<file path="src/rtl/shifter_pkg.sv">
// Shared types and constants for the universal shift register with burst sequencer.
package shifter_pkg;

  typedef enum logic [1:0] {
    StIdle,
    StShift,
    StDone
  } state_e;

  localparam logic DIR_RIGHT = 1'b0;
  localparam logic DIR_LEFT  = 1'b1;

endpackage

</file>
<file path="src/rtl/shift_seq_univ_if.sv">
// Control/data bundle between a controller (master) and the shift register (slave).
interface shift_seq_univ_if #(
  parameter int unsigned WIDTH = 8,
  parameter int unsigned CNT_W = $clog2(WIDTH + 1)
);

  logic             En;
  logic             Load;
  logic [WIDTH-1:0] D;
  logic             Step;
  logic             Start;
  logic [CNT_W-1:0] Amt;
  logic             Dir;
  logic             SerIn;
  logic             Rot;
  logic [WIDTH-1:0] Q;
  logic             SerOut;
  logic             Busy;
  logic             Done;

  modport master (
    output En, Load, D, Step, Start, Amt, Dir, SerIn, Rot,
    input  Q, SerOut, Busy, Done
  );

  modport slave (
    input  En, Load, D, Step, Start, Amt, Dir, SerIn, Rot,
    output Q, SerOut, Busy, Done
  );

endinterface

</file>
<file path="src/rtl/shift_counter.sv">
// Loadable down counter with enable and an is-one flag, used to count burst shifts.
module shift_counter #(
  parameter int unsigned CNT_W = 4
) (
  input  logic             clk_i,
  input  logic             rst_i,
  input  logic             en_i,
  input  logic             load_i,
  input  logic [CNT_W-1:0] load_val_i,
  input  logic             dec_i,
  output logic [CNT_W-1:0] cnt_o,
  output logic             is_one_o
);

  logic [CNT_W-1:0] cnt_q, cnt_d;

  // Next count: load has priority over decrement.
  always_comb begin
    cnt_d = cnt_q;
    if (load_i) begin
      cnt_d = load_val_i;
    end else if (dec_i) begin
      cnt_d = cnt_q - CNT_W'(1);
    end
  end

  // Count register; synchronous reset overrides the enable.
  always_ff @(posedge clk_i) begin
    if (rst_i) begin
      cnt_q <= '0;
    end else if (en_i) begin
      cnt_q <= cnt_d;
    end
  end

  assign cnt_o    = cnt_q;
  assign is_one_o = (cnt_q == CNT_W'(1));

endmodule

</file>
<file path="src/rtl/shift_seq_univ.sv">
// Universal shift register with parallel load, single step and counted burst shift.
// Optional feature macro: SHIFTER_ROTATE_EN (Rot=1 feeds the outgoing bit back as fill).
module shift_seq_univ
  import shifter_pkg::*;
#(
  parameter int unsigned WIDTH = 8,
  parameter int unsigned CNT_W = $clog2(WIDTH + 1)
) (
  input logic           Clk,
  input logic           Reset,
  shift_seq_univ_if.slave bus
);

  state_e           state_q, state_d;
  logic [WIDTH-1:0] q_q, q_d;
  logic             ser_out_q, ser_out_d;
  logic             dir_q, dir_d;

  logic             cnt_load;
  logic             cnt_dec;
  logic             cnt_is_one;
  logic [CNT_W-1:0] cnt_val;

  logic             do_shift;
  logic             shift_dir;
  logic             shift_out;
  logic             fill;

  shift_counter #(
    .CNT_W (CNT_W)
  ) u_counter (
    .clk_i      (Clk),
    .rst_i      (Reset),
    .en_i       (bus.En),
    .load_i     (cnt_load),
    .load_val_i (bus.Amt),
    .dec_i      (cnt_dec),
    .cnt_o      (cnt_val),
    .is_one_o   (cnt_is_one)
  );

  // Counter value is only consumed through its is-one flag.
  logic unused_cnt;
  assign unused_cnt = ^cnt_val;

  // Bit leaving the register for the direction in use this cycle.
  always_comb begin
    shift_out = (shift_dir == DIR_LEFT) ? q_q[WIDTH-1] : q_q[0];
  end

`ifdef SHIFTER_ROTATE_EN
  // Rotate feeds the outgoing bit back in; Rot is sampled live on every shift.
  always_comb begin
    fill = bus.Rot ? shift_out : bus.SerIn;
  end
`else
  logic unused_rot;
  assign unused_rot = bus.Rot;

  // Without rotate support the fill is always the serial input.
  always_comb begin
    fill = bus.SerIn;
  end
`endif

  // Sequencer next-state and datapath next values.
  always_comb begin
    state_d   = state_q;
    q_d       = q_q;
    ser_out_d = ser_out_q;
    dir_d     = dir_q;
    cnt_load  = 1'b0;
    cnt_dec   = 1'b0;
    do_shift  = 1'b0;
    shift_dir = bus.Dir;

    unique case (state_q)
      StIdle: begin
        // Start > Load > Step; lower-priority requests are dropped.
        if (bus.Start) begin
          cnt_load = 1'b1;
          dir_d    = bus.Dir;
          state_d  = (bus.Amt != '0) ? StShift : StDone;
        end else if (bus.Load) begin
          q_d = bus.D;
        end else if (bus.Step) begin
          do_shift = 1'b1;
        end
      end
      StShift: begin
        do_shift  = 1'b1;
        shift_dir = dir_q;
        cnt_dec   = 1'b1;
        if (cnt_is_one) begin
          state_d = StDone;
        end
      end
      StDone: begin
        state_d = StIdle;
      end
      default: begin
        state_d = StIdle;
      end
    endcase

    if (do_shift) begin
      ser_out_d = shift_out;
      if (shift_dir == DIR_LEFT) begin
        q_d = {q_q[WIDTH-2:0], fill};
      end else begin
        q_d = {fill, q_q[WIDTH-1:1]};
      end
    end
  end

  // State registers; reset wins over En, En low freezes everything.
  always_ff @(posedge Clk) begin
    if (Reset) begin
      state_q   <= StIdle;
      q_q       <= '0;
      ser_out_q <= 1'b0;
      dir_q     <= DIR_RIGHT;
    end else if (bus.En) begin
      state_q   <= state_d;
      q_q       <= q_d;
      ser_out_q <= ser_out_d;
      dir_q     <= dir_d;
    end
  end

  // Outputs come straight from registers.
  always_comb begin
    bus.Q      = q_q;
    bus.SerOut = ser_out_q;
    bus.Busy   = (state_q == StShift);
    bus.Done   = (state_q == StDone);
  end

endmodule

</file>
<file path="src/flat_wrapper.sv">
// flat-port wrapper written by rule: the top's interface ports become plain ports
module shift_seq_univ_flat import shifter_pkg::*;
#(
  parameter int unsigned WIDTH = 8,
  parameter int unsigned CNT_W = $clog2(WIDTH + 1)
)
  (Clk, Reset, bus_En, bus_Load, bus_D, bus_Step, bus_Start, bus_Amt, bus_Dir, bus_SerIn, bus_Rot, bus_Q, bus_SerOut, bus_Busy, bus_Done);
  shift_seq_univ_if #(.WIDTH(WIDTH), .CNT_W(CNT_W)) bus_i ();
  input logic Clk;
  input logic Reset;
  input wire logic [$bits(bus_i.En)-1:0] bus_En;
  input wire logic [$bits(bus_i.Load)-1:0] bus_Load;
  input wire logic [$bits(bus_i.D)-1:0] bus_D;
  input wire logic [$bits(bus_i.Step)-1:0] bus_Step;
  input wire logic [$bits(bus_i.Start)-1:0] bus_Start;
  input wire logic [$bits(bus_i.Amt)-1:0] bus_Amt;
  input wire logic [$bits(bus_i.Dir)-1:0] bus_Dir;
  input wire logic [$bits(bus_i.SerIn)-1:0] bus_SerIn;
  input wire logic [$bits(bus_i.Rot)-1:0] bus_Rot;
  output wire logic [$bits(bus_i.Q)-1:0] bus_Q;
  output wire logic [$bits(bus_i.SerOut)-1:0] bus_SerOut;
  output wire logic [$bits(bus_i.Busy)-1:0] bus_Busy;
  output wire logic [$bits(bus_i.Done)-1:0] bus_Done;
  assign bus_i.En = bus_En;
  assign bus_i.Load = bus_Load;
  assign bus_i.D = bus_D;
  assign bus_i.Step = bus_Step;
  assign bus_i.Start = bus_Start;
  assign bus_i.Amt = bus_Amt;
  assign bus_i.Dir = bus_Dir;
  assign bus_i.SerIn = bus_SerIn;
  assign bus_i.Rot = bus_Rot;
  assign bus_Q = bus_i.Q;
  assign bus_SerOut = bus_i.SerOut;
  assign bus_Busy = bus_i.Busy;
  assign bus_Done = bus_i.Done;
  shift_seq_univ #(.WIDTH(WIDTH), .CNT_W(CNT_W)) u_core (.Clk(Clk), .Reset(Reset), .bus(bus_i));
endmodule
</file>
<file path="config.mk">
export PLATFORM = ihp-sg13g2
export DESIGN_NAME = shift_seq_univ_flat
export DESIGN_NICKNAME = d
export VERILOG_FILES = /design/src/rtl/shifter_pkg.sv /design/src/rtl/shift_seq_univ_if.sv /design/src/rtl/shift_counter.sv /design/src/rtl/shift_seq_univ.sv /design/src/flat_wrapper.sv
export SDC_FILE = /design/constraint.sdc
export NUM_CORES = 1
export LEC_CHECK = 0
export BUFFER_PORTS_ARGS = -buffer_cell sg13g2_buf_2
export CAP_MARGIN = 20
export CORE_AREA = 20 20 91 94
export CTS_BUF_LIST = sg13g2_buf_4 sg13g2_buf_8
export DETAILED_ROUTE_END_ITERATION = 12
export DIE_AREA = 0 0 111 114
export SYNTH_ARGS = -nofsm -noshare
export SYNTH_HDL_FRONTEND = slang
export SYNTH_HIERARCHICAL = 1
export SYNTH_SLANG_ARGS = --single-unit
</file>
<file path="constraint.sdc">
create_clock -name Clk -period 1.7 [get_ports Clk]
set_input_delay 0.17 -clock Clk [delete_from_list [all_inputs] [get_ports Clk]]
set_output_delay 0.17 -clock Clk [all_outputs]
set_load 0.03 [all_outputs]
</file>
# Word-level counts from Yosys, hierarchy flattened
# Cells that the tools add are included.
# word_totals
word_cells,42
in_bits,21
regBits,16
output_inout_bits,11
# op_classes
n_mux,20
reduce_logical,10
eq_ne,6
n_addsub,1
# ops
op,count
$mux W8,5
$mux W1,8
$mux W4,2
$mux W2,3
$reduce_and A3 Y1,2
$reduce_bool A2 Y1,3
$eq A4 B1 Y1 const B,1
$ne A2 B1 Y1 const B,2
$pmux W2 S2,1
$reduce_and A2 Y1,2
$reduce_and A4 Y1,1
$reduce_bool A4 Y1,1
$sub A4 B1 Y4 const B,1
$eq A2 B1 Y1 const B,1
$eq A2 B2 Y1 const B,1
$logic_not A2 Y1,1
$ne A2 B2 Y1 const B,1
$pmux W1 S2,1

# Depth between registers and ports, before layout
# Gate-level depths: netlist (run 1).
# depth
ltp_word,6
depth_mapped,7
depth_no_buf,6

# Modules after synthesis
# Netlist (run 1), hierarchy kept.
# by_module_without_submodules
module,instances,seq_area_each_um2,cells_each,area_per_inst_um2
shift_seq_univ,1,587.9,95,1427.9
shift_counter,1,196.0,35,486.2

# Worst setup path after synthesis (run 1)
# Ideal clock, no wire load.
# synth_timing
path_type,reg-to-reg
startpoint,reg u_core.state_q[0]
endpoint,"reg u_core.q_q[4], in the netlist u_core/bus.Q[4]"
n_path_buf,1
required_ps,1581
t_arrival_ps,1108
path_slack_ps,473
synth_period_minus_slack_ps,1227
setup_time_ps,119
stages_incl_launch_ff,7
cell_sequence,dfrbpq_1 nor2b_2 mux2_1 buf_8 mux2_1 mux2_1 a21o_1
# synth_between
elab_chain_len,4
elab_cells_between_ends,10
cone_classes,eq/ne (2); mux (4); reduce/logical (4)
# synth_lines
item,line,rtl
"start, declared",shift_seq_univ.sv:14,"state_e state_q, state_d;"
"start signal, assigned",shift_seq_univ.sv:119,state_q <= StIdle;
"start signal, assigned",shift_seq_univ.sv:124,state_q <= state_d;
$eq A2 B1 Y1 (*),--,
via bus_Busy,flat_wrapper.sv:22,output wire logic [$bits(bus_i.Busy)-1:0] bus_Busy;
$pmux W1 S2 or $mux W1 (tied branches),shift_seq_univ.sv:77,unique case (state_q)
$ne A2 B1 Y1 (no source line) (tied with other cells),--,
$reduce_and A4 Y1 (no source line) or $mux W8 (tied branches),--,
"end signal, assigned",shift_seq_univ.sv:125,q_q <= q_d;
"end, declared",shift_seq_univ.sv:15,"logic [WIDTH-1:0] q_q, q_d;"
# The timed path passes the listed nets; every way through them passes the cells marked *.
# A chain may end at the register's enable or synchronous reset.

# Worst setup path after layout (run 1)
# layout_timing
startpoint,reg u_core.state_q[0]
endpoint,"reg u_core.q_q[7], in the netlist u_core/bus.Q[7]"
# layout_between
elab_chain_len,4
elab_cells_between_ends,10
cone_classes,eq/ne (2); mux (4); reduce/logical (4)
# layout_lines
item,line
$eq A2 B1 Y1 or $logic_not A2 Y1 (tied branches),shift_seq_univ.sv:77
$pmux W1 S2 or $mux W1 (tied branches),shift_seq_univ.sv:77
$ne A2 B1 Y1 (no source line) (tied with other cells),--
$reduce_and A4 Y1 (no source line) or $mux W8 (tied branches),--
# Several ways; a longest one is shown, not always the timed one.

==> results of run 1 <==
Yosys cell counts, drive strengths merged:
cell,instances
inv,12
and2,2
o21ai,13
or4,1
dfrbpq,16
or2,1
a22oi,1
nor2,5
nand2b,2
xor2,1
nand3,2
a21oi,23
tiehi,2
nor4,3
nand2,9
mux2,12
and3,1
a21o,2
buf,6
nor3,7
nor2b,9
final cells by class:
cell class	count	area [um2]	share of cell area, %
clock buffer	5	72.6	3.08
inverter	12	65.3	2.77
sequential	16	784	33.3
timing repair buffer	39	337	14.3
multi-input combinational	94	980	41.6
tie	16	116	4.93
metrics by stage:
step | cells | setup WS (ps) | utilization, % | hold WS, ps | area [um2]
2_1_floorplan | 144 | 473 | - | 223 | 2020
3_3_place_gp | 177 | 390 | 47.5 | 288 | 2280
3_5_place_dp | 177 | 367 | 47.5 | 308 | 2280
4_1_cts | 182 | 350 | 49.1 | 139 | 2360
5_1_grt | 182 | 263 | 49.1 | 137 | 2360
6_report | 182 | 358 | 49.1 | 141 | 2360
state kept, by name, summed over array words and instances, names as in the netlist:
name and flops:
u_core/bus.SerOut 1, u_core/dir_q 1, u_core/bus.Q 8, u_core/u_counter/cnt_o 4, u_core/state_q 2
logic make-up after synthesis:
family | Yosys count | share of synthesized area [%]
and+or+nand+nor | 42 | 20.1
other | 2 | 0.758
AOI/OAI and AO/OA | 39 | 19.0
muxes | 12 | 11.4
buffers and inverters | 18 | 7.11
xor gates and xnor gates | 1 | 0.758
DFF | 16 | 40.9
power by group:
group          internal [mW]  switching, mW
Sequential             0.543         0.0192
Combinational         0.0761         0.0916
Clock                  0.108         0.0889
worst max-delay path: stages, from the launching register on:
cell,delay (ps)
dfrbpq_1,250
nor2b_2,210
mux2_1,170
buf_1,200
mux2_1,210
o21ai_1,100
a21oi_1,70
routing by layer:
| layer | up-vias | track usage [%] | wire, um |
|---|---|---|---|
| Metal5 | - | 0 | 0 |
| Metal3 | 17 | 7.10 | 1650 |
| Metal2 | 441 | 12.4 | 2340 |
| Metal4 | 0 | 0 | 50 |
| Metal1 | 550 | - | - |
worst max-delay path by stage:
stage	from	endpoint	cells past startpoint	slack (ps)
floorplan	u_core/state_q[0]$_SDFFE_PP0P_	u_core/bus.Q[4]$_SDFFE_PP0P_	6	470
global placement	u_core/state_q[0]$_SDFFE_PP0P_	u_core/bus.Q[5]$_SDFFE_PP0P_	6	390
detailed placement	u_core/state_q[0]$_SDFFE_PP0P_	u_core/bus.Q[7]$_SDFFE_PP0P_	6	370
CTS	u_core/state_q[0]$_SDFFE_PP0P_	u_core/bus.Q[7]$_SDFFE_PP0P_	6	350
global route	u_core/state_q[0]$_SDFFE_PP0P_	u_core/bus.Q[7]$_SDFFE_PP0P_	6	260
finish	u_core/state_q[0]$_SDFFE_PP0P_	u_core/bus.Q[7]$_SDFFE_PP0P_	6	360
==> impl_results.rst, run 1 <==
.. list-table::
   :header-rows: 1

   * - Metric
     - Value
   * - Final setup viols
     - 0
   * - Count of unique library cells instantiated by Yosys
     - 26
   * - Pins Over Slew Limit
     - 0
   * - Worst min path class
     - in2reg
   * - Core area
     - between 0.004 and 0.005 mm2
   * - Post-route DRC
     - 0
   * - Largest voltage drop on the vdd net
     - around 2.9 mV
   * - Maximum clock frequency
     - 745 MHz
   * - Final Net Count
     - 205
   * - Filler cell count
     - about 300
   * - Chip height
     - roughly 110 um
   * - Starting utilization of the core area
     - ~40%
   * - Required time at the endpoint of the critical path
     - around 1800 ps
   * - Synth top area share
     - about two fifths
   * - Post-synthesis cell area
     - 0.00191 mm2
   * - Commonest cells after routing, fill and taps aside
     - buf_2 (30), a21oi_1 (23), dfrbpq_1 (16), tiehi (16), o21ai_1 (13)
   * - Tot GR Track Use
     - 4.68%
   * - Pins over their fanout limit
     - 0
   * - Proportion of synthesized chip area in sequential cells
     - 40.9%
   * - I/O pins
     - 32
   * - Buffers from clock root to sink, at most
     - 2
   * - Most common cell after layout, fill and taps aside
     - buf_2
   * - CTS H-tree lvls
     - 2
   * - Startpoint of the lowest-slack register-to-register path
     - u_core/state_q[0]$_SDFFE_PP0P_
   * - Critical R2R Capture
     - u_core/bus.Q[7]$_SDFFE_PP0P_
   * - Clock net sink count
     - 16
   * - TritonCTS clock tree
     - done
   * - Share of layout cells above drive strength 1
     - between 20 and 25%
   * - Portion of the clock cycle consumed by the worst path in the final layout
     - roughly four fifths
   * - Number of iterations in the first detailed-routing pass
     - 4
   * - Number of input and output port buffers inserted
     - 30
   * - Number of clock buffers inserted by TritonCTS
     - 5
   * - Count of inserted tapcells
     - 0
   * - Synthesized instance count
     - 130
   * - Critical Path Start Type
     - flop
   * - Transition time at the pin with the least slew margin
     - between 200 and 300 ps
   * - Number of rows in the core area
     - 18
   * - Final GP Congestion
     - 0.477
   * - Average routed wire per standard cell
     - about 22 um
   * - Total inserted antenna cells
     - 0
   * - Resized Gates After CTS
     - 0
   * - Via density per instance
     - ~5.5
   * - Worst clock skew
     - ~5 ps
   * - Origin of the worst min-delay path
     - Reset
   * - Root buffer cell
     - buf_4
   * - Status
     - finished, final reports clean
   * - HPWL Detailed
     - between 3 and 4 mm
   * - Floorplan die width
     - around 110 um
   * - Worst Path Arrival
     - around 1400 ps
   * - GRT overflow
     - 0
   * - Maximum number of pins on one net before global-route repair
     - 9
   * - Wire length of the first global-routing pass
     - about 6.4 mm
   * - Largest fanout of any net on the critical path
     - 7
   * - Wire length reported by the detailed router
     - a little over 4 mm
   * - Post-route total power
     - 0.927 mW
   * - Initial antenna violation count
     - 0
   * - Worst slew slack as a fraction of its limit
     - 88.6%
   * - Number of hold buffers added after cts
     - 0
   * - Flip-flop and latch count after synthesis
     - 16
   * - Mean Syn Cell Area
     - 14.7 um2
   * - Setup repair after global routing missed its margin
     - false
   * - Final hold vios
     - 0
   * - Vias
     - 1008
   * - Number of setup buffers added after CTS
     - 0
   * - Number of violations of the max-capacitance limit
     - 0
   * - Area contributors post-synth
     - dfrbpq_1 (41%), mux2_1 (11%), a21oi_1 (11%), o21ai_1 (6.2%), nor2b_1 (3.8%)
   * - Worst reg2reg setup slack
     - 360 ps
   * - Path depth of the worst reg2reg path
     - 6
   * - Standby leakage power
     - approximately 160 nW
   * - Final sum of negative setup slack
     - 0 ps
   * - Most area-hungry cell type in the Yosys netlist
     - dfrbpq_1
   * - PD cells
     - approximately 400 mW/mm2
   * - Area of the die
     - 0.0127 mm2
   * - Element type at the critical path end
     - flop
   * - Synthesis warning total
     - 5
   * - DRC marker count from the first detailed-route iteration
     - 38
   * - Number of global-route vias before repair
     - roughly 1.0k
   * - Number of cells on the worst hold path
     - 2
   * - Clk Latency, worst-skew pair
     - 190 ps
   * - Antenna-violating nets left
     - 0
   * - Reg clk slew, reported paths
     - 40 ps
   * - Hold worst-path end
     - u_core/u_counter/cnt_o[3]$_SDFFE_PP0P_
   * - Critical path class
     - reg2reg
   * - Tmin final
     - 1340 ps
   * - Synth-to-layout area growth
     - 23.0%
No activity file was read; power rests on OpenSTA's default activity.
==> inputs of run 2 (changes only) <==
--- a/config.mk
+++ b/config.mk
@@ -5,12 +5,13 @@
 export SDC_FILE = /design/constraint.sdc
 export NUM_CORES = 1
 export LEC_CHECK = 0
+export ABC_AREA = 1
 export BUFFER_PORTS_ARGS = -buffer_cell sg13g2_buf_2
 export CAP_MARGIN = 20
-export CORE_AREA = 20 20 91 94
+export CORE_AREA = 20 20 94 97
 export CTS_BUF_LIST = sg13g2_buf_4 sg13g2_buf_8
 export DETAILED_ROUTE_END_ITERATION = 12
-export DIE_AREA = 0 0 111 114
+export DIE_AREA = 0 0 114 117
 export SYNTH_ARGS = -nofsm -noshare
 export SYNTH_HDL_FRONTEND = slang
 export SYNTH_HIERARCHICAL = 1
==> constraint.sdc (replaced) <==
create_clock -name Clk -period 1.08 [get_ports Clk]
set_input_delay 0.108 -clock Clk [delete_from_list [all_inputs] [get_ports Clk]]
set_output_delay 0.108 -clock Clk [all_outputs]
set_load 0.03 [all_outputs]
==> run 2 against run 1 <==
  * Sequential power is 61% higher
  * Global-route usage is 0.25 points higher
  * Register-to-register slack worse by 250 ps
  * Fmax is 38% higher
  * Largest cell class unchanged
==> impl_results.rst, run 2 <==
.. list-table::
   :header-rows: 1

   * - Metric
     - Value
   * - Status
     - finished, final reports clean
   * - CTS H-tree lvls
     - 2 (unchanged)
   * - Placed Area
     - 0.00256 mm2 (+12%)
   * - Antenna-violating nets left
     - 0 (unchanged)
   * - Standby leakage power
     - 168 nW (+3.1%)
   * - Critical path class
     - reg2reg
   * - Fraction of Metal4 tracks used by global routing
     - 0% (unchanged)
   * - Commonest cells after routing, fill and taps aside
     - nand3_1 (37), nand2_1 (37), buf_2 (34)
   * - Via density per instance
     - 5.14 (-7.3%)
   * - Post-synthesis cell area
     - 0.00213 mm2 (+11%)
   * - Placed Cells incl. Taps
     - 229 (+29%)
   * - Maximum clock frequency
     - 1030 MHz (+38%)
   * - Routed length on Metal3
     - 1.85 mm (+12%)
   * - Worst min path class
     - in2reg
   * - Portion of the clock cycle consumed by the worst path in the final layout
     - 90.2% (+11 points)
   * - Number of global-route vias before repair
     - 1189 (+14%)
   * - Required time at the endpoint of the critical path
     - 1160 ps (-600 ps)
   * - Routed length on Metal2
     - 2.54 mm (+8.8%)
   * - Number of clock buffers inserted by TritonCTS
     - 5 (unchanged)
   * - HPWL Detailed
     - 3.59 mm (+9.1%)
   * - Metal4 routed wirelength
     - 75 um (+50%)
   * - Tot GR Track Use
     - 4.93% (+0.25 points)
   * - Chip height
     - 117 um (+2.6%)
   * - Pins Over Slew Limit
     - 0 (unchanged)
   * - Leading register cell type out of synthesis
     - dfrbpq_1
   * - Worst slew slack as a fraction of its limit
     - 92.5% (+4.0 points)
   * - Wire length of the first global-routing pass
     - 7.09 mm (+10%)
   * - Number of flip-flops under the largest register name
     - 8 (unchanged)
   * - Maximum number of pins on one net before global-route repair
     - 9 (unchanged)
   * - Root buffer cell
     - buf_4
   * - Average routed wire per standard cell
     - 18.9 um (-15%)
   * - I/O pins
     - 32 (unchanged)
   * - Clock net sink count
     - 16 (unchanged)
   * - Transition time at the pin with the least slew margin
     - 187 ps (-99.2 ps)
   * - Final Net Count
     - 260 (+27%)
   * - Final setup viols
     - 0 (unchanged)
   * - Element type at the critical path end
     - flop
   * - PD cells
     - 609 mW/mm2 (+55%)
   * - GRT overflow
     - 0 (unchanged)
   * - Flip-flop and latch count after synthesis
     - 16 (unchanged)
   * - Floorplan die width
     - 114 um (+2.7%)
   * - Initial antenna violation count
     - 0 (unchanged)
   * - Filler cell count
     - 359 (+22%)
   * - Core area
     - 0.00527 mm2 (+9.9%)
   * - Buffers from clock root to sink, at most
     - 2 (unchanged)
   * - Metal3 usage in global routing
     - 7.41% (+0.31 points)
   * - Most area-hungry cell type in the Yosys netlist
     - dfrbpq_1
   * - Worst Path Arrival
     - 1060 ps (-340 ps)
   * - Final sum of negative setup slack
     - 0 ps (unchanged)
   * - Count of inserted tapcells
     - 0 (unchanged)
   * - Worst clock skew
     - 5.64 ps (+0.780 ps)
   * - GR Util Metal2
     - 12.9% (+0.48 points)
   * - Proportion of synthesized chip area in sequential cells
     - 36.9% (-4.1 points)
   * - Clk Latency, worst-skew pair
     - 190 ps (about the same)
   * - Mean Syn Cell Area
     - 12.0 um2 (-18%)
   * - Final Instance Count excl. Fillers
     - 237 (+30%)
   * - Number of iterations in the first detailed-routing pass
     - 4 (unchanged)
   * - Share of layout cells above drive strength 1
     - 26.2% (+5.8 points)
   * - Post-route DRC
     - 0 (unchanged)
   * - Number of rows in the core area
     - 19 (+1)
   * - Synth top area share
     - 36.9% (-4.1 points)
   * - Number of violations of the max-capacitance limit
     - 0 (unchanged)
   * - Synthesized instance count
     - 177 (+36%)
   * - Vias
     - 1217 (+21%)
   * - Starting utilization of the core area
     - 40.3% (+0.44 points)
   * - Wire length reported by the detailed router
     - 4.47 mm (+11%)
   * - Cell area after layout
     - 0.00268 mm2 (+14%)
   * - TritonCTS clock tree
     - done
   * - Setup repair after global routing missed its margin
     - false
   * - Area contributors post-synth
     - dfrbpq_1 (37%), nand3_1 (16%), nand2_1 (13%), inv_1 (4.9%), a21oi_1 (4.3%)
   * - Top post-synthesis cells by count
     - nand2_1 (37), nand3_1 (37), inv_1 (19)
   * - Largest fanout of any net on the critical path
     - 8 (+1)
   * - Largest voltage drop on the vdd net
     - 3.08 mV (+7.2%)
   * - DRC marker count from the first detailed-route iteration
     - 76 (+100%)
   * - Number of input and output port buffers inserted
     - 30 (unchanged)
   * - Final GP Congestion
     - 0.516 (+8.1%)
   * - Synth-to-layout area growth
     - 25.9%
   * - Critical Path Start Type
     - flop
   * - Area of the die
     - 0.0133 mm2 (+5.4%)
   * - Worst hold margin
     - 79.1 ps (-62.0 ps)
   * - Final hold vios
     - 0 (unchanged)
   * - Number of hold buffers added after cts
     - 0 (unchanged)
   * - Reg clk slew, reported paths
     - 40 ps (about the same)
   * - Pins over their fanout limit
     - 0 (unchanged)
   * - Count of unique library cells instantiated by Yosys
     - 21 (-19%)
   * - Total inserted antenna cells
     - 0 (unchanged)
   * - Most congested layer reported by global routing
     - Metal2
   * - Synthesis warning total
     - 5 (unchanged)
   * - Tmin final
     - 974 ps (-368 ps)
==> run 2: changes by cell type after synthesis, sizes merged, moves of 9 or more <==
cell	before	now
nand2	9	42
a21oi	23	10
nor2	5	18
nand3	2	37
mux2	12	0
inv	12	21
==> run 2: repair_timing <==
| item | CTS | global route |
|---|---|---|
| resized for setup | 1 | 4 |
| setup buffers | 0 | 3 |
| pin swaps | 0 | 3 |
| endpoints found under the setup margin | 2 | 12 |
==> run 2: stage by stage <==
stage | util [%] | power [mW] | worst slack [ps]
final | 50.7 | 1.63 | 106
after detailed placement | 48.5 | 1.32 | 5.20
after CTS | 50.1 | 1.63 | 38.2
after global routing | 50.7 | 1.72 | 5.24
after floorplan | - | 1.19 | 13.5
after global placement | 48.5 | 1.32 | 48.5
==> run 2: worst paths after layout <==
path                                            end  slack (ps)  depth (start not counted)                            from
max reg2reg            u_core/bus.Q[0]$_SDFFE_PP0P_         110                          8  u_core/state_q[1]$_SDFFE_PP0P_
min reg2reg               u_core/dir_q$_SDFFE_PP0P_         300                          2       u_core/dir_q$_SDFFE_PP0P_
max                    u_core/bus.Q[0]$_SDFFE_PP0P_         110                          8  u_core/state_q[1]$_SDFFE_PP0P_
min          u_core/u_counter/cnt_o[2]$_SDFFE_PP0P_          80                          2                           Reset
==> run 2: logic make-up (layout without fill, tap and decap cells) <==
kind of cell	count (synthesis)	in the layout	share of synthesized area, %
other	2	16	0.683
buffers and inverters	26	72	7.94
AO/OA/AOI/OAI	17	17	7.25
flip-flops	16	16	36.9
XOR/XNOR	1	1	0.683
AND/OR/NAND/NOR	115	115	46.6
==> run 2: area by class of cell <==
class	instances	area, um2	area share (%)
multi-input cells	133	1170	43.6
inverters	21	123	4.61
tie cells	16	116	4.34
flip-flops and latches	16	787	29.4
clock buffers	5	72.6	2.71
repair buffers	46	410	15.3
==> run 2: report_power, final <==
group / internal [mW] / total [mW] / switching, mW
Clock: 0.169 / 0.308 / 0.139
Combinational: 0.168 / 0.414 / 0.246
Sequential: 0.880 / 0.909 / 0.0288
Total: 1.22 / 1.63 / 0.413
==> run 2: routing by layer <==
layer   part of all wire (%)  up-vias
Metal1                     -      686
Metal2                    57      508
Metal3                    41       23
Metal4                   1.7        0
Metal5                     0        -
==> run 2: critical path, stage by stage (launching register included) <==
cell,delay [ps]
dfrbpq_2,220
nor2_2,90
nand3_1,100
buf_4,120
buf_1,90
nand3_1,40
nand3_1,80
nor2b_1,80
nor2_2,40
==> inputs of run 3 (changes only) <==
--- a/config.mk
+++ b/config.mk
@@ -7,9 +7,8 @@
 export LEC_CHECK = 0
 export ABC_AREA = 1
 export BUFFER_PORTS_ARGS = -buffer_cell sg13g2_buf_2
-export CAP_MARGIN = 20
 export CORE_AREA = 20 20 94 97
-export CTS_BUF_LIST = sg13g2_buf_4 sg13g2_buf_8
+export CTS_BUF_LIST = sg13g2_buf_8 sg13g2_buf_16
 export DETAILED_ROUTE_END_ITERATION = 12
 export DIE_AREA = 0 0 114 117
 export SYNTH_ARGS = -nofsm -noshare
==> constraint.sdc (replaced) <==
create_clock -name Clk -period 1 [get_ports Clk]
set_input_delay 0.1 -clock Clk [delete_from_list [all_inputs] [get_ports Clk]]
set_output_delay 0.1 -clock Clk [all_outputs]
set_load 0.03 [all_outputs]
==> run 3 against run 2 <==
  * Fmax rose by 0.91%
  * Sequential cell count is the same
  * Critical path depth increased by 1
  * Clock skew is 3.5 ps lower
  * Die area is the same
  * Critical path type unchanged
  * Non-clock buffer count is 13 higher
  * Power up 26%
  * Count of clock-buffer cells in the layout did not move
  * Routed wire length increased by 0.49%
  * Global-route usage decreased by 0.093 points
  * Register-to-register slack worse by 70 ps
==> impl_results.rst, run 3 (synthesis results as in run 2) <==
.. list-table::
   :header-rows: 1

   * - Metric
     - Value
   * - Status
     - finished, final reports clean
   * - Cell area after layout
     - 0.00291 mm2 (+8.9%)
   * - Hold worst-path end
     - u_core/u_counter/cnt_o[2]$_SDFFE_PP0P_
   * - Setup repair after global routing missed its margin
     - true
   * - Combinational share of power
     - 24.4% (-1.0 points)
   * - Chip height
     - 117 um (unchanged)
   * - Multi-input gate area in the final layout
     - 0.00118 mm2 (+1.2%)
   * - Final setup viols
     - 0 (unchanged)
   * - Vias
     - 1277 (+4.9%)
   * - Critical Path Start Type
     - flop
   * - Most common cell after layout, fill and taps aside
     - nand3_1
   * - Worst reg2reg setup slack
     - 30 ps (-70 ps)
   * - Standby leakage power
     - 162 nW (-3.2%)
   * - Number of flip-flops under the largest register name
     - 8 (unchanged)
   * - TritonCTS clock tree
     - done
   * - GRT overflow
     - 0 (unchanged)
   * - Sequential power share
     - 47.6% (-8.1 points)
   * - Worst slew slack as a fraction of its limit
     - 92.8% (+0.26 points)
   * - Clock net sink count
     - 16 (unchanged)
   * - Count of inserted tapcells
     - 0 (unchanged)
   * - Area of the die
     - 0.0133 mm2 (unchanged)
   * - Floorplan die width
     - 114 um (unchanged)
   * - Element type at the critical path end
     - flop
   * - Routed length on Metal2
     - 2.53 mm (-0.51%)
   * - Commonest cells after routing, fill and taps aside
     - nand3_1 (37), buf_2 (35), nand2_1 (34)
   * - Final Instance Count excl. Fillers
     - 253 (+6.8%)
   * - I/O pins
     - 32 (unchanged)
   * - Metal4 routed wirelength
     - 98 um (+31%)
   * - Starting utilization of the core area
     - 40.3% (unchanged)
   * - CTS H-tree lvls
     - 2 (unchanged)
   * - Final WS setup
     - 34.9 ps (-71.2 ps)
   * - PD cells
     - 706 mW/mm2 (+16%)
   * - Final Net Count
     - 273 (+5.0%)
   * - Synth-to-layout area growth
     - 37.0%
   * - Largest voltage drop on the vdd net
     - 12.0 mV (+290%)
   * - Proportion of power drawn by the clock network
     - 27.9% (+9.0 points)
   * - HPWL Detailed
     - 3.47 mm (-3.3%)
   * - Maximum number of pins on one net before global-route repair
     - 9 (unchanged)
   * - DRC marker count from the first detailed-route iteration
     - 76 (unchanged)
   * - Buffers from clock root to sink, at most
     - 2 (unchanged)
   * - Transition time at the pin with the least slew margin
     - 181 ps (-6.42 ps)
   * - Total inserted antenna cells
     - 0 (unchanged)
   * - Number of input and output port buffers inserted
     - 30 (unchanged)
   * - Worst min path class
     - in2reg
   * - Final GP Congestion
     - 0.506 (-1.9%)
   * - Origin of the worst min-delay path
     - Reset
   * - Required time at the endpoint of the critical path
     - 1020 ps (-140 ps)
   * - Critical R2R Capture
     - u_core/bus.Q[4]$_SDFFE_PP0P_
   * - Pins over their fanout limit
     - 0 (unchanged)
   * - Storage element area
     - 787 um2 (unchanged)
   * - Average routed wire per standard cell
     - 17.8 um (-5.9%)
   * - Number of rows in the core area
     - 19 (unchanged)
   * - Internal Dissipation
     - 1.55 mW (+27%)
   * - Clk Latency, worst-skew pair
     - 140 ps (-50 ps)
   * - Share of layout cells above drive strength 1
     - 28.1% (+1.9 points)
   * - Post-route DRC
     - 0 (unchanged)
   * - Number of violations of the max-capacitance limit
     - 0 (unchanged)
   * - Number of global-route vias before repair
     - 1252 (+5.3%)
   * - Tmin final
     - 965 ps (-8.83 ps)
   * - Switching part of the total
     - 24.6% (-0.76 points)
   * - Root buffer cell
     - buf_8
   * - Net switching power figure
     - 0.505 mW (+22%)
   * - Worst Path Arrival
     - 980 ps (-80 ps)
   * - Number of iterations in the first detailed-routing pass
     - 4 (unchanged)
   * - Largest fanout of any net on the critical path
     - 6 (-2)
   * - Wire length of the first global-routing pass
     - 7.14 mm (+0.71%)
   * - Path depth of the worst reg2reg path
     - 9 (+1)
   * - Tot GR Track Use
     - 4.84% (-0.093 points)
   * - Portion of the clock cycle consumed by the worst path in the final layout
     - 96.5% (+6.3 points)
   * - Reg clk slew, reported paths
     - 20 ps (-20 ps)
   * - Number of clock buffers inserted by TritonCTS
     - 5 (unchanged)
   * - Placed Cells incl. Taps
     - 231 (+0.87%)
   * - Worst clock skew
     - 2.18 ps (-3.46 ps)
   * - Routed length on Metal3
     - 1.86 mm (+0.65%)
   * - Final hold vios
     - 0 (unchanged)
   * - Core area
     - 0.00527 mm2 (unchanged)
   * - Maximum clock frequency
     - 1040 MHz (+0.91%)
   * - Final sum of negative setup slack
     - 0 ps (unchanged)
   * - Placed Area
     - 0.00260 mm2 (+1.4%)
   * - Via density per instance
     - 5.05 (-1.7%)
   * - Initial antenna violation count
     - 0 (unchanged)
   * - Startpoint of the lowest-slack register-to-register path
     - u_core/state_q[1]$_SDFFE_PP0P_
   * - Number of cells on the worst hold path
     - 2 (unchanged)
   * - Number of hold buffers added after cts
     - 0 (unchanged)
   * - Filler cell count
     - 324 (-9.7%)
   * - Critical path class
     - reg2reg
   * - Pins Over Slew Limit
     - 0 (unchanged)
   * - Antenna-violating nets left
     - 0 (unchanged)
   * - Wire length reported by the detailed router
     - 4.49 mm (+0.49%)
   * - Worst slack after detailed placement
     - -14.6 ps (-19.8 ps)
   * - Worst hold margin
     - 108 ps (+29.2 ps)
## run 3: what timing repair did
item / in CTS / in global routing
pin swaps: 1 / 12
gates resized for setup: 1 / 13
setup buffers: 2 / 12
setup endpoints to repair: 9 / 11
## run 3: how the worst max path moves through the flow
stage	endpoint	depth (start not counted)	slack [ps]	from
after floorplan	u_core/u_counter/cnt_o[3]$_SDFFE_PP0P_	10	3	u_core/state_q[0]$_SDFFE_PP0P_
final	u_core/bus.Q[4]$_SDFFE_PP0P_	9	30	u_core/state_q[1]$_SDFFE_PP0P_
after global routing	u_core/bus.SerOut$_SDFFE_PP0P_	8	-50	u_core/state_q[1]$_SDFFE_PP0P_
after global placement	u_core/bus.Q[7]$_SDFFE_PP0P_	8	0.6	u_core/state_q[0]$_SDFFE_PP0P_
after CTS	u_core/bus.Q[7]$_SDFFE_PP0P_	8	20	u_core/state_q[0]$_SDFFE_PP0P_
after detailed placement	u_core/bus.Q[4]$_SDFFE_PP0P_	8	-10	u_core/state_q[0]$_SDFFE_PP0P_
## run 3: power by group through the flow
stage | Clock (mW) | Combinational (mW) | Sequential (mW)
finish | 0.574 | 0.502 | 0.980
global route | 0.621 | 0.561 | 0.983
CTS | 0.589 | 0.452 | 0.980
detailed placement | 0 | 0.446 | 0.986
global placement | 0 | 0.445 | 0.985
floorplan | 0 | 0.279 | 1.02
## run 3: routing by layer
metal | global-route usage, % | share of wire, %
Metal5 | 0 | 0
Metal4 | 0.0350 | 2.2
Metal3 | 7.38 | 41
Metal2 | 12.4 | 56
## run 3: stage by stage
step	power (mW)	util (%)
2_1_floorplan	1.30	-
3_3_place_gp	1.43	49.2
3_5_place_dp	1.43	49.2
4_1_cts	2.02	52.1
5_1_grt	2.17	55.2
6_report	2.06	55.2
## run 3: final cells by class
type	count	area share, %
tie	16	3.99
inverter	21	4.23
clock buffer	5	4.05
sequential	16	27.0
timing repair buffer	59	19.6
clock inverter	3	0.560
multi-input combinational	133	40.5
## run 3: critical path, stage by stage (launching register included)
cell,delay (ps)
dfrbpq_2,210
inv_4,40
nand2_2,100
nand2_2,70
nand2_2,80
buf_8,100
nand2_2,30
nand3_1,70
nor2b_1,80
nor2_1,50
